===== config.mk =====
export PLATFORM = ihp-sg13g2
export DESIGN_NAME = logic_gate_unit
export DESIGN_NICKNAME = d
export VERILOG_FILES = /design/src/rtl/logic_gate_unit.sv
export SDC_FILE = /design/constraint.sdc
export NUM_CORES = 1
export LEC_CHECK = 0
export BUFFER_PORTS_ARGS = -buffer_cell sg13g2_buf_2
export CORE_MARGIN = 20
export CORE_UTILIZATION = 53
export CTS_CLUSTER_DIAMETER = 30
export DETAILED_ROUTE_END_ITERATION = 12
export GPL_TIMING_DRIVEN = 1
export PLACE_DENSITY = 0.79
export SLEW_MARGIN = 40
export SYNTH_ARGS = -nofsm -noshare
export SYNTH_HDL_FRONTEND = slang
export SYNTH_SLANG_ARGS = --single-unit

===== constraint.sdc =====
create_clock -name clk_i -period 1.2 [get_ports clk_i]
set_input_delay 0.12 -clock clk_i [delete_from_list [all_inputs] [get_ports clk_i]]
set_output_delay 0.12 -clock clk_i [all_outputs]
set_load 0.02 [all_outputs]

===== src/rtl/logic_gate_unit.sv =====
// Registered WIDTH-bit two-operand logic unit with optional packet folding behind valid/ready.
// Optional output parity_o is enabled by defining LOGIC_GATE_UNIT_PARITY_EN.
module logic_gate_unit #(
  parameter int WIDTH = 8,
  parameter int CNT_W = 4
) (
  input  logic             clk_i,
  input  logic             rst_ni,
  input  logic [2:0]       op_i,
  input  logic             acc_en_i,
  input  logic [WIDTH-1:0] a_i,
  input  logic [WIDTH-1:0] b_i,
  input  logic             last_i,
  input  logic             valid_i,
  output logic             ready_o,
  output logic [WIDTH-1:0] c_o,
`ifdef LOGIC_GATE_UNIT_PARITY_EN
  output logic             parity_o,
`endif
  output logic [CNT_W-1:0] count_o,
  output logic             valid_o,
  input  logic             ready_i
);

  typedef enum logic [0:0] {
    ST_IDLE  = 1'b0,
    ST_ACCUM = 1'b1
  } state_e;

  localparam logic [2:0] OP_AND  = 3'd0;
  localparam logic [2:0] OP_OR   = 3'd1;
  localparam logic [2:0] OP_XOR  = 3'd2;
  localparam logic [2:0] OP_NAND = 3'd3;
  localparam logic [2:0] OP_NOR  = 3'd4;
  localparam logic [2:0] OP_XNOR = 3'd5;
  localparam logic [2:0] OP_ANDN = 3'd6;

  function automatic logic [WIDTH-1:0] apply_op(input logic [2:0] op,
                                                input logic [WIDTH-1:0] a,
                                                input logic [WIDTH-1:0] b);
    case (op)
      OP_AND:  apply_op = a & b;
      OP_OR:   apply_op = a | b;
      OP_XOR:  apply_op = a ^ b;
      OP_NAND: apply_op = ~(a & b);
      OP_NOR:  apply_op = ~(a | b);
      OP_XNOR: apply_op = ~(a ^ b);
      OP_ANDN: apply_op = a & ~b;
      default: apply_op = a;
    endcase
  endfunction

  // Inverting ops fold with their base operator; PASS_A keeps the newest beat.
  function automatic logic [WIDTH-1:0] fold_op(input logic [2:0] op,
                                               input logic [WIDTH-1:0] acc,
                                               input logic [WIDTH-1:0] r);
    case (op)
      OP_AND, OP_NAND, OP_ANDN: fold_op = acc & r;
      OP_OR, OP_NOR:            fold_op = acc | r;
      OP_XOR, OP_XNOR:          fold_op = acc ^ r;
      default:                  fold_op = r;
    endcase
  endfunction

  function automatic logic even_parity(input logic [WIDTH-1:0] v);
    even_parity = ^v;
  endfunction

  state_e           state_r, state_n_s;
  logic [WIDTH-1:0] acc_r, acc_n_s;
  logic [CNT_W-1:0] cnt_r, cnt_n_s;
  logic [2:0]       op_lat_r, op_lat_n_s;
  logic [WIDTH-1:0] c_r, c_n_s;
  logic [CNT_W-1:0] count_r, count_n_s;
  logic             valid_r, valid_n_s;
  logic             ready_s, accept_s;
  logic [2:0]       eff_op_s;
  logic [WIDTH-1:0] r_s, fold_s;
  logic [CNT_W-1:0] cnt_inc_s;
`ifdef LOGIC_GATE_UNIT_PARITY_EN
  logic             par_r, par_n_s;
`endif

  assign ready_s   = !valid_r || ready_i;
  assign accept_s  = valid_i && ready_s;
  assign eff_op_s  = (state_r == ST_ACCUM) ? op_lat_r : op_i;
  assign r_s       = apply_op(eff_op_s, a_i, b_i);
  assign fold_s    = fold_op(op_lat_r, acc_r, r_s);
  assign cnt_inc_s = (cnt_r == {CNT_W{1'b1}}) ? cnt_r : cnt_r + CNT_W'(1);

  // Next-state, accumulator and output-register load decisions.
  always_comb begin
    state_n_s  = state_r;
    acc_n_s    = acc_r;
    cnt_n_s    = cnt_r;
    op_lat_n_s = op_lat_r;
    c_n_s      = c_r;
    count_n_s  = count_r;
    if (valid_r && ready_i) begin
      valid_n_s = 1'b0;
    end else begin
      valid_n_s = valid_r;
    end
    if (accept_s) begin
      case (state_r)
        ST_IDLE: begin
          if (!acc_en_i || last_i) begin
            c_n_s     = r_s;
            count_n_s = CNT_W'(1);
            valid_n_s = 1'b1;
          end else begin
            acc_n_s    = r_s;
            cnt_n_s    = CNT_W'(1);
            op_lat_n_s = op_i;
            state_n_s  = ST_ACCUM;
          end
        end
        ST_ACCUM: begin
          if (!last_i) begin
            acc_n_s = fold_s;
            cnt_n_s = cnt_inc_s;
          end else begin
            c_n_s     = fold_s;
            count_n_s = cnt_inc_s;
            valid_n_s = 1'b1;
            acc_n_s   = {WIDTH{1'b0}};
            cnt_n_s   = {CNT_W{1'b0}};
            state_n_s = ST_IDLE;
          end
        end
        default: state_n_s = ST_IDLE;
      endcase
    end else begin
      state_n_s = state_r;
    end
`ifdef LOGIC_GATE_UNIT_PARITY_EN
    par_n_s = even_parity(c_n_s);
`endif
  end

  // State, accumulator and output registers.
  always_ff @(posedge clk_i or negedge rst_ni) begin
    if (!rst_ni) begin
      state_r  <= ST_IDLE;
      acc_r    <= {WIDTH{1'b0}};
      cnt_r    <= {CNT_W{1'b0}};
      op_lat_r <= 3'd0;
      c_r      <= {WIDTH{1'b0}};
      count_r  <= {CNT_W{1'b0}};
      valid_r  <= 1'b0;
`ifdef LOGIC_GATE_UNIT_PARITY_EN
      par_r    <= 1'b0;
`endif
    end else begin
      state_r  <= state_n_s;
      acc_r    <= acc_n_s;
      cnt_r    <= cnt_n_s;
      op_lat_r <= op_lat_n_s;
      c_r      <= c_n_s;
      count_r  <= count_n_s;
      valid_r  <= valid_n_s;
`ifdef LOGIC_GATE_UNIT_PARITY_EN
      par_r    <= par_n_s;
`endif
    end
  end

  assign ready_o = ready_s;
  assign c_o     = c_r;
  assign count_o = count_r;
  assign valid_o = valid_r;
`ifdef LOGIC_GATE_UNIT_PARITY_EN
  assign parity_o = par_r;
`endif

endmodule


==> results_dict.tcl, run 1 <==
set metrics [dict create \
    timing.hold.worst.start "ready_i" \
    detail_route.first_pass.iterations 4 \
    cts.clk_slew.worst_paths_ps 40 \
    post_synth_main_area_contributors "sg13g2_dfrbpq_1 (35%), sg13g2_o21ai_1 (7.6%), sg13g2_mux2_1 (6.7%), sg13g2_nand2_1 (5.7%), sg13g2_and2_1 (4.7%)" \
    final.setup.tns_ps -1900 \
    max_fanout_on_critical_path 6 \
    floorplan.rows 22 \
    synth_top_flop_cell "sg13g2_dfrbpq_1" \
    clock_latency_on_the_worst_skew_pair_ps 210 \
    yosysMostFrequentCell "sg13g2_o21ai_1" \
    post_drt_wl_per_cell_um 22.9 \
    arrival_ps 1540 \
    max_slew.worst_pin.slew_ps 212 \
    violations "negative setup slack" \
    cellLeakagePower_nw 165 \
    clock_tree.htree_level_count 3 \
    slew-limit-headroom 0.916 \
    dr_wl_metal3_mm 3.55 \
    worst-r2r-setup-slack_ps -250 \
    final_antenna_net_count 0 \
    min_path_cells 3 \
    slew_violations 0 \
    critPathCaptureType "flip-flop" \
    number_of_antenna_violations_at_the_first_check_in_global_routing 0 \
    grtUsageTotal 0.0779 \
    final_layout_size_suffix_gt1_frac 0.256 \
    postSynthCellCount 301 \
    r2r.worst_path.cells 8 \
    worst_ep_required_time_ps 1290 \
    first_pass_grt_wire_length_mm 14.6 \
    clock_tree.root_cell "sg13g2_buf_4" \
    final_hold_viol_count 0 \
    worst_r2r_endpoint "acc_r[1]" \
    metal4_length_um 499 \
    floorplan.die.width_um 128 \
    clock-skew-final_ps 3.89 \
    vias 2497 \
    worst_r2r_startpoint "state_r" \
    vdd_ir_drop_max_mv 9.91 \
    netlist.top_cell.by_area "sg13g2_dfrbpq_1" \
    switchingPower_mw 1.05 \
    post-route-drc-count 0 \
    power.share.combinational 0.360 \
    cell_type_of_the_slowest_stage_on_the_worst_timing_path "sg13g2_dfrbpq_2" \
    yosys_warnings 1 \
    netlist.area_leader.share 0.348 \
    synth_nets 326 \
    p_seq_frac 0.499 \
    hold_end "valid_o" \
    cts.sinks 29 \
    clockPowerShare 0.141 \
    finalCritPeriodShare 1.21 \
    cp_slowest_stage_delay_ps 220 \
    post-dp-hpwl_mm 7.12 \
    num_tap_cells 0 \
    starting_utilization_of_the_core_area 0.562 \
    worst_hold_slack_ps 140 \
    critical_path.startpoint_type "flip-flop" \
    routed_metal2_length_mm 5.02 \
    die-height_um 128 \
    maxCapViolations 0 \
    cts_tree "done" \
    gp_congestion 0.488 \
    yosys-top-cells-count "sg13g2_o21ai_1 (34), sg13g2_nand2_1 (32), sg13g2_dfrbpq_1 (29), sg13g2_inv_1 (25), sg13g2_nor2_1 (24)" \
    synth.ff_latch_count 29 \
    synth_sequential_area_ratio 0.348 \
    first_global_vias 2393 \
    pin_count_of_the_biggest_net_entering_global_routing 9 \
    floorplan.die_area_um2 16300 \
    pin_count 39 \
    layout.nets 422 \
    achievable-frequency_mhz 689 \
    vias_per_cell 6.27 \
    cellInternalPower_mw 2.59 \
    setup_violations 16 \
    drv_fanout 0 \
    min-delay-path-class "in2reg" \
    rsz_0062_raised_after_global_routing "true" \
    cts_inserted_buffers 9 \
    total_congestion_overflow_after_global_routing 0 \
    netlist_area_um2 4080 \
    synthesis.area_per_instance_um2 13.6 \
    route.final.wire_length_mm 9.10 \
    insertedDiodeCount 0 \
    final_worst_path_setup_slack_ps -250 \
    powerDensity_nw_per_um2 711 \
    drt_initial_violations 155 \
    core_box_area_um2 7260 \
    period_minus_slack_ps 1450 \
    ctsHoldBuffers 0 \
    buffer_ports.inserted 38 \
    result_of_the_run "complete, but fails checks" \
    synth_cell_types 27 \
    swShare 0.288 \
    critPathKind "reg2reg" \
    clock_tree.buffer_depth 2 \
    crit_chain "mux2_2 > buf_8 > o21ai_1 > a21oi_1 > mux2_1 > a221oi_1 > buf_2 > a21o_1" \
    area_growth_syn_to_layout_pct 25.2 \
]
per-layer routing:
layer	part of all wire	GRT usage	vias up
Metal1	-	-	1274
Metal2	0.55	0.214	1130
Metal3	0.39	0.110	91
Metal4	0.055	0	2
Metal5	0.0024	0	-
sequential cells by signal (all words and copies together), names as in the netlist:
name,flops
count_o,4
acc_r,8
op_lat_r,3
cnt_r,4
state_r,1
c_o,8
valid_o,1
critical path: cells and delay by family (launching register included):
family | cells | cell delay, ps
flops | 1 | 220
buf+inv | 2 | 230
mux | 2 | 350
compound gates | 4 | 530
what timing repair did:
item,4_1_cts,5_1_grt
pin swaps,19,22
setup buffers,6,7
endpoints found under the hold margin,0,0
resized for setup,18,22
endpoints found under the setup margin,18,20
gates cloned,0,0
layout by cell type, fill, tap and decap left out, types with 6 or more instances in the layout:
master,count
sg13g2_a21oi_1,16
sg13g2_nand2_2,8
sg13g2_a21o_1,10
sg13g2_buf_1,33
sg13g2_dfrbpq_1,27
sg13g2_inv_1,28
sg13g2_nor2_1,20
sg13g2_buf_2,53
sg13g2_and2_1,18
sg13g2_mux2_1,12
sg13g2_a22oi_1,14
sg13g2_buf_8,8
sg13g2_o21ai_1,34
sg13g2_buf_4,13
sg13g2_a221oi_1,12
sg13g2_nor3_1,6
sg13g2_nand2_1,24
sg13g2_nand2b_1,10
sg13g2_nand3_1,14
final cells by class:
| cell class | instances | area [um^2] |
|---|---|---|
| Clock buffer | 9 | 131 |
| Clock inverter | 3 | 16.3 |
| Fill cell | 373 | 2160 |
| Inverter | 25 | 136 |
| Multi-Input combinational cell | 234 | 2430 |
| Sequential cell | 29 | 1420 |
| Timing Repair Buffer | 98 | 967 |
power groups by stage:
stage               Combinational (mW)  Sequential [mW]  Clock (mW)
CTS                               1.21             1.81       0.518
global route                      1.42             1.83       0.560
global placement                  1.13             1.82           0
finish                            1.31             1.81       0.512
floorplan                        0.689             1.87           0
detailed placement                1.16             1.82           0
cells by family (layout without fill, tap and decap cells):
group           count (synthesis)  after routing  share of synthesized area
mux                            16             16                     0.0716
xor+xnor                        1              1                    0.00356
compound gates                 90             90                      0.231
buf+inv                        38            135                     0.0782
simple gates                  127            127                      0.268
flops                          29             29                      0.348
stage by stage:
step,worst slack (ps),cells,area (um^2),power (mW),util
after global placement,-103,374,4690,2.94,0.646
after detailed placement,-188,374,4690,2.98,0.646
after global routing,-298,398,5110,3.82,0.703
after floorplan,-24.1,301,4080,2.56,-
final,-250,398,5110,3.63,0.703
after CTS,-117,392,4960,3.54,0.683
worst max-delay path by stage:
stage / start / to / slack [ps]
after floorplan: state_r / acc_r[1] / -20
after global placement: state_r / c_o[1] / -100
after detailed placement: state_r / c_o[4] / -190
after CTS: state_r / acc_r[1] / -120
after global routing: state_r / c_o[1] / -300
final: state_r / acc_r[1] / -250
Note: power is estimated with default switching activity, not from simulation.
==> inputs of run 2 (changes only) <==
--- a/config.mk
+++ b/config.mk
@@ -7,11 +7,10 @@
 export LEC_CHECK = 0
 export BUFFER_PORTS_ARGS = -buffer_cell sg13g2_buf_2
 export CORE_MARGIN = 20
-export CORE_UTILIZATION = 53
+export CORE_UTILIZATION = 40
 export CTS_CLUSTER_DIAMETER = 30
 export DETAILED_ROUTE_END_ITERATION = 12
 export GPL_TIMING_DRIVEN = 1
-export PLACE_DENSITY = 0.79
 export SLEW_MARGIN = 40
 export SYNTH_ARGS = -nofsm -noshare
 export SYNTH_HDL_FRONTEND = slang
==> run 2 against run 1 <==
Largest cell class unchanged. Flip-flop and latch count unchanged. Sequential share of layout area shrank 0.15 points. Via count barely moved. First-iteration DRC count increased by 9.0%. Design area up 0.43%. Clock-buffer cell count did not move. Combinational power is essentially flat. Power about the same. Critical path type unchanged. The run still ends with negative setup slack unresolved. Non-clock buffer count grew 5. Clock skew grew 0.72 ps. Register-to-register slack better by 80 ps. Critical endpoint is now acc_r[3].
==> results_dict.tcl, run 2 (same netlist as run 1, synthesis figures left out) <==
set metrics [dict create \
    timing.hold.worst.start "ready_i" \
    placed_cells 383 \
    clock_latency_on_the_worst_skew_pair_ps 210 \
    cts_inserted_buffers 9 \
    starting_utilization_of_the_core_area 0.412 \
    cts.clk_slew.worst_paths_ps 40 \
    num_tap_cells 0 \
    power.share.combinational 0.363 \
    route.final.wire_length_mm 9.39 \
    min_path_cells 3 \
    cts.sinks 29 \
    core_box_area_um2 9910 \
    drv_fanout 0 \
    gp_congestion 0.500 \
    final_layout_size_suffix_gt1_frac 0.218 \
    worst_r2r_endpoint "acc_r[3]" \
    detail_route.first_pass.iterations 4 \
    grtUsageTotal 0.0642 \
    layout.nets 427 \
    critPathKind "reg2reg" \
    min-delay-path-class "in2reg" \
    max_fanout_on_critical_path 7 \
    post-dp-hpwl_mm 7.33 \
    buffer_ports.inserted 38 \
    critPathCaptureType "flip-flop" \
    finalCritPeriodShare 1.14 \
    vias 2496 \
    max_slew.worst_pin.slew_ps 243 \
    most_frequent_cells_in_the_layout "sg13g2_buf_2 (52), sg13g2_buf_1 (40), sg13g2_o21ai_1 (34)" \
    period_minus_slack_ps 1370 \
    slew-limit-headroom 0.903 \
    violations "negative setup slack" \
    setup_violations 16 \
    achievable-frequency_mhz 730 \
    pin_count_of_the_biggest_net_entering_global_routing 9 \
    multiInputGateArea_um2 2400 \
    total_congestion_overflow_after_global_routing 0 \
    area_growth_syn_to_layout_pct 25.7 \
    p_seq_frac 0.497 \
    pin_count 39 \
    result_of_the_run "complete, but fails checks" \
    final_antenna_net_count 0 \
    r2r.worst_path.cells 9 \
    number_of_antenna_violations_at_the_first_check_in_global_routing 0 \
    finalPower_mw 3.63 \
    cts_tree "done" \
    cellInternalPower_mw 2.60 \
    clock_tree.buffer_depth 2 \
    stdcell_count 403 \
    maxCapViolations 0 \
    floorplan.rows 26 \
    vdd_ir_drop_max_mv 5.24 \
    hold_end "valid_o" \
    critical_path.startpoint_type "flip-flop" \
    slew_violations 0 \
    floorplan.die.width_um 141 \
    vias_per_cell 6.19 \
    die-height_um 141 \
    worst_r2r_startpoint "state_r" \
    clockPowerShare 0.140 \
    worst-r2r-setup-slack_ps -170 \
    worst_hold_slack_ps 130 \
    final_worst_path_setup_slack_ps -170 \
    clock_tree.htree_level_count 3 \
    register_area_um2 1420 \
    first_global_vias 2415 \
    post-route-drc-count 0 \
    num-fill-cells 599 \
    swShare 0.285 \
    first_pass_grt_wire_length_mm 14.6 \
    powerDensity_nw_per_um2 708 \
    switchingPower_mw 1.03 \
    layout.cells.most_common "sg13g2_buf_2" \
    rsz_0062_raised_after_global_routing "true" \
    floorplan.die_area_um2 19900 \
    worst_ep_required_time_ps 1290 \
    arrival_ps 1460 \
    clock-skew-final_ps 4.61 \
    insertedDiodeCount 0 \
    final_hold_viol_count 0 \
    cellLeakagePower_nw 325 \
    design_area_um2 5130 \
    dpl_cell_area_um2 4760 \
    post_drt_wl_per_cell_um 23.3 \
    clock_tree.root_cell "sg13g2_buf_4" \
    drt_initial_violations 169 \
]
run 2: layout make-up:
class / count / area share
multi-input combinational: 234 / 0.468
sequential: 29 / 0.277
timing repair buffer: 103 / 0.200
inverter: 25 / 0.0265
clock buffer: 9 / 0.0255
clock inverter: 3 / 0.00318
run 2: worst max-delay path, cell delays in order, from the launching register on:
cell	delay [ps]
sg13g2_dfrbpq_2	210
sg13g2_mux2_2	220
sg13g2_buf_1	90
sg13g2_buf_8	80
sg13g2_buf_1	70
sg13g2_o21ai_1	120
sg13g2_a21oi_2	90
sg13g2_or4_1	240
sg13g2_nand2_1	60
sg13g2_o21ai_1	60
run 2: layer usage:
metal	global-route usage	vias up	routed length, um
Metal1	-	1290	-
Metal4	0.00310	2	547
Metal5	0	-	26
Metal2	0.169	1124	4980
Metal3	0.0947	80	3840
run 2: worst max path at each step:
stage                  from  endpoint  slack (ps)
detailed placement  state_r  acc_r[3]        -210
finish              state_r  acc_r[3]        -170
global placement    state_r  acc_r[1]        -180
floorplan           state_r  acc_r[1]         -20
CTS                 state_r    c_o[7]        -120
global route        state_r    c_o[4]        -230
run 2: repair_timing:
item	4_1_cts	5_1_grt
hold buffers	0	0
setup endpoints to repair	16	17
setup buffers	5	5
gates resized for setup	18	13
pin swaps	19	21
gates cloned	0	0
run 2: per-stage QoR:
step | setup slack (ps) | setup TNS (ps) | util
2_1_floorplan | -24.1 | -85.7 | -
3_3_place_gp | -183 | -2200 | 0.481
3_5_place_dp | -209 | -2920 | 0.481
4_1_cts | -117 | -1490 | 0.505
5_1_grt | -233 | -3090 | 0.518
6_report | -170 | -1880 | 0.518
run 2: power by group through the flow:
| stage | sequential [mW] | combinational, mW | clock [mW] |
|---|---|---|---|
| floorplan | 1.87 | 0.689 | 0 |
| global placement | 1.81 | 1.18 | 0 |
| detailed placement | 1.82 | 1.20 | 0 |
| CTS | 1.81 | 1.25 | 0.525 |
| global route | 1.83 | 1.44 | 0.563 |
| finish | 1.80 | 1.32 | 0.510 |
==> inputs of run 3 (changes only) <==
==> constraint.sdc (replaced) <==
create_clock -name clk_i -period 1.2 [get_ports clk_i]
set_input_delay 0.24 -clock clk_i [delete_from_list [all_inputs] [get_ports clk_i]]
set_output_delay 0.24 -clock clk_i [all_outputs]
set_load 0.02 [all_outputs]
==> run 3 against run 2 <==
The flow still finishes with violations (negative setup slack). Worst hold slack better by 110 ps. Wire length is 2.5% lower. Utilization is 1.0 points higher. Global-route usage is 0.051 points lower. Setup slack better by 5.4 ps. Sequential power hardly changed. Critical endpoint is now c_o[7]. Largest power group unchanged.
==> results_dict.tcl, run 3 (same netlist as run 1, synthesis figures left out) <==
set metrics [dict create \
    floorplan.die_area_um2 19900 \
    drt_initial_violations 138 \
    maxCapViolations 0 \
    most_frequent_cells_in_the_layout "sg13g2_buf_2 (55), sg13g2_buf_1 (40), sg13g2_o21ai_1 (34)" \
    crit_chain "mux2_2 > and2_2 > buf_2 > a21o_1 > a221oi_1 > a221oi_1 > buf_2 > mux2_1" \
    stdcell_count 410 \
    critPathCaptureType "flip-flop" \
    vdd_ir_drop_max_mv 10.8 \
    cp_slowest_stage_delay_ps 220 \
    post-route-drc-count 0 \
    route.final.wire_length_mm 9.16 \
    die-height_um 141 \
    finalCritPeriodShare 1.14 \
    critical_path.startpoint_type "flip-flop" \
    floorplan.rows 26 \
    cellLeakagePower_nw 318 \
    violations "negative setup slack" \
    post_drt_wl_per_cell_um 22.3 \
    achievable-frequency_mhz 733 \
    num-fill-cells 602 \
    ctsHoldBuffers 0 \
    dpl_cell_area_um2 4840 \
    cts_tree "done" \
    metal4_length_um 308 \
    final_antenna_net_count 0 \
    max_slew.worst_pin.slew_ps 216 \
    cts.sinks 29 \
    cts_inserted_buffers 9 \
    period_minus_slack_ps 1370 \
    buffer_ports.inserted 38 \
    result_of_the_run "complete, but fails checks" \
    insertedDiodeCount 0 \
    starting_utilization_of_the_core_area 0.412 \
    number_of_antenna_violations_at_the_first_check_in_global_routing 0 \
    rsz_0062_raised_after_global_routing "true" \
    core_box_area_um2 9910 \
    clock-skew-final_ps 5.43 \
    final_worst_path_setup_slack_ps -165 \
    grtUsageTotal 0.0636 \
    clock_tree.root_cell "sg13g2_buf_4" \
    routed_metal2_length_mm 5.26 \
    vias_per_cell 5.86 \
    slew_violations 0 \
    finalPower_mw 3.64 \
    placed_cells 389 \
    worst_ep_required_time_ps 1300 \
    critPathKind "reg2reg" \
    gp_congestion 0.500 \
    clock_tree.htree_level_count 3 \
    layout.nets 434 \
    pin_count_of_the_biggest_net_entering_global_routing 9 \
    dr_wl_metal3_mm 3.59 \
    setup_violations 17 \
    layout.cells.most_common "sg13g2_buf_2" \
    design_area_um2 5230 \
    place_ws_ps -247 \
    post-dp-hpwl_mm 7.29 \
    arrival_ps 1470 \
    first_global_vias 2370 \
    critical_path.top_delay_family "compound AO/OA/AOI/OAI gates" \
    first_pass_grt_wire_length_mm 14.5 \
    cell_type_of_the_slowest_stage_on_the_worst_timing_path "sg13g2_mux2_2" \
    vias 2402 \
    drv_fanout 0 \
    crit_buf_inv 2 \
    worst_hold_slack_ps 241 \
    detail_route.first_pass.iterations 4 \
    num_tap_cells 0 \
    pin_count 39 \
    powerDensity_nw_per_um2 695 \
    min-delay-path-class "in2reg" \
    area_growth_syn_to_layout_pct 28.2 \
    final_layout_size_suffix_gt1_frac 0.239 \
    slew-limit-headroom 0.914 \
    max_fanout_on_critical_path 4 \
    cts.clk_slew.worst_paths_ps 40 \
    clock_latency_on_the_worst_skew_pair_ps 220 \
    floorplan.die.width_um 141 \
    total_congestion_overflow_after_global_routing 0 \
    clock_tree.buffer_depth 2 \
    final_hold_viol_count 0 \
]
run 3: cell count changes in the layout (fill, tap and decap cells not counted):
cell,before,now
sg13g2_buf_4,11,13
sg13g2_a21oi_2,3,7
sg13g2_nand2b_1,10,11
sg13g2_nand2b_2,1,0
sg13g2_nor3_2,0,1
sg13g2_buf_16,1,0
sg13g2_mux2_1,12,13
sg13g2_buf_2,52,55
sg13g2_a21oi_1,17,13
sg13g2_buf_8,8,11
sg13g2_nor3_1,7,6
sg13g2_mux2_2,4,3
run 3: timing repair:
action | in CTS | in global routing
setup endpoints to repair | 20 | 21
pin swaps | 27 | 15
gates cloned | 0 | 0
setup buffers | 8 | 4
resized for setup | 21 | 19
run 3: layout make-up:
type | count | area (um^2) | area share
flip-flops and latches | 29 | 1420 | 0.272
clock inverters | 3 | 16.3 | 0.00312
repair buffers | 110 | 1110 | 0.211
multi-input cells | 234 | 2420 | 0.463
clock buffers | 9 | 131 | 0.0250
inverters | 25 | 136 | 0.0260
run 3: final timing paths:
kind / from / endpoint / slack [ps] / cells after the start
max: state_r / c_o[7] / -170 / 8
min reg2reg: count_o[3] / count_o[3] / 290 / 2
min in group asynchronous: rst_ni / acc_r[4] / 260 / 1
min: ready_i / valid_o / 240 / 3
max reg2reg: state_r / c_o[7] / -170 / 8
max in group asynchronous: rst_ni / op_lat_r[1] / 650 / 2
run 3: metal layers:
metal | global-route usage | vias to the layer above | part of all wire
Metal3 | 0.0907 | 58 | 0.39
Metal4 | 0 | 0 | 0.034
Metal1 | - | 1305 | -
Metal2 | 0.175 | 1039 | 0.57
Metal5 | 0 | - | 0
run 3: tightest hold or removal path: stages:
cell,delay (ps)
sg13g2_buf_2,50
sg13g2_nand2b_1,90
sg13g2_nand2_1,50
run 3: power breakdown:
| group | switching [mW] | total [mW] | internal, mW |
|---|---|---|---|
| clock | 0.226 | 0.506 | 0.281 |
| combinational | 0.667 | 1.33 | 0.659 |
| sequential | 0.132 | 1.80 | 1.67 |
run 3: stage by stage:
stage | TNS (ps) | util
floorplan | -85.7 | -
global route | -3330 | 0.528
global placement | -2970 | 0.488
detailed placement | -3420 | 0.488
CTS | -1710 | 0.514
finish | -1990 | 0.528
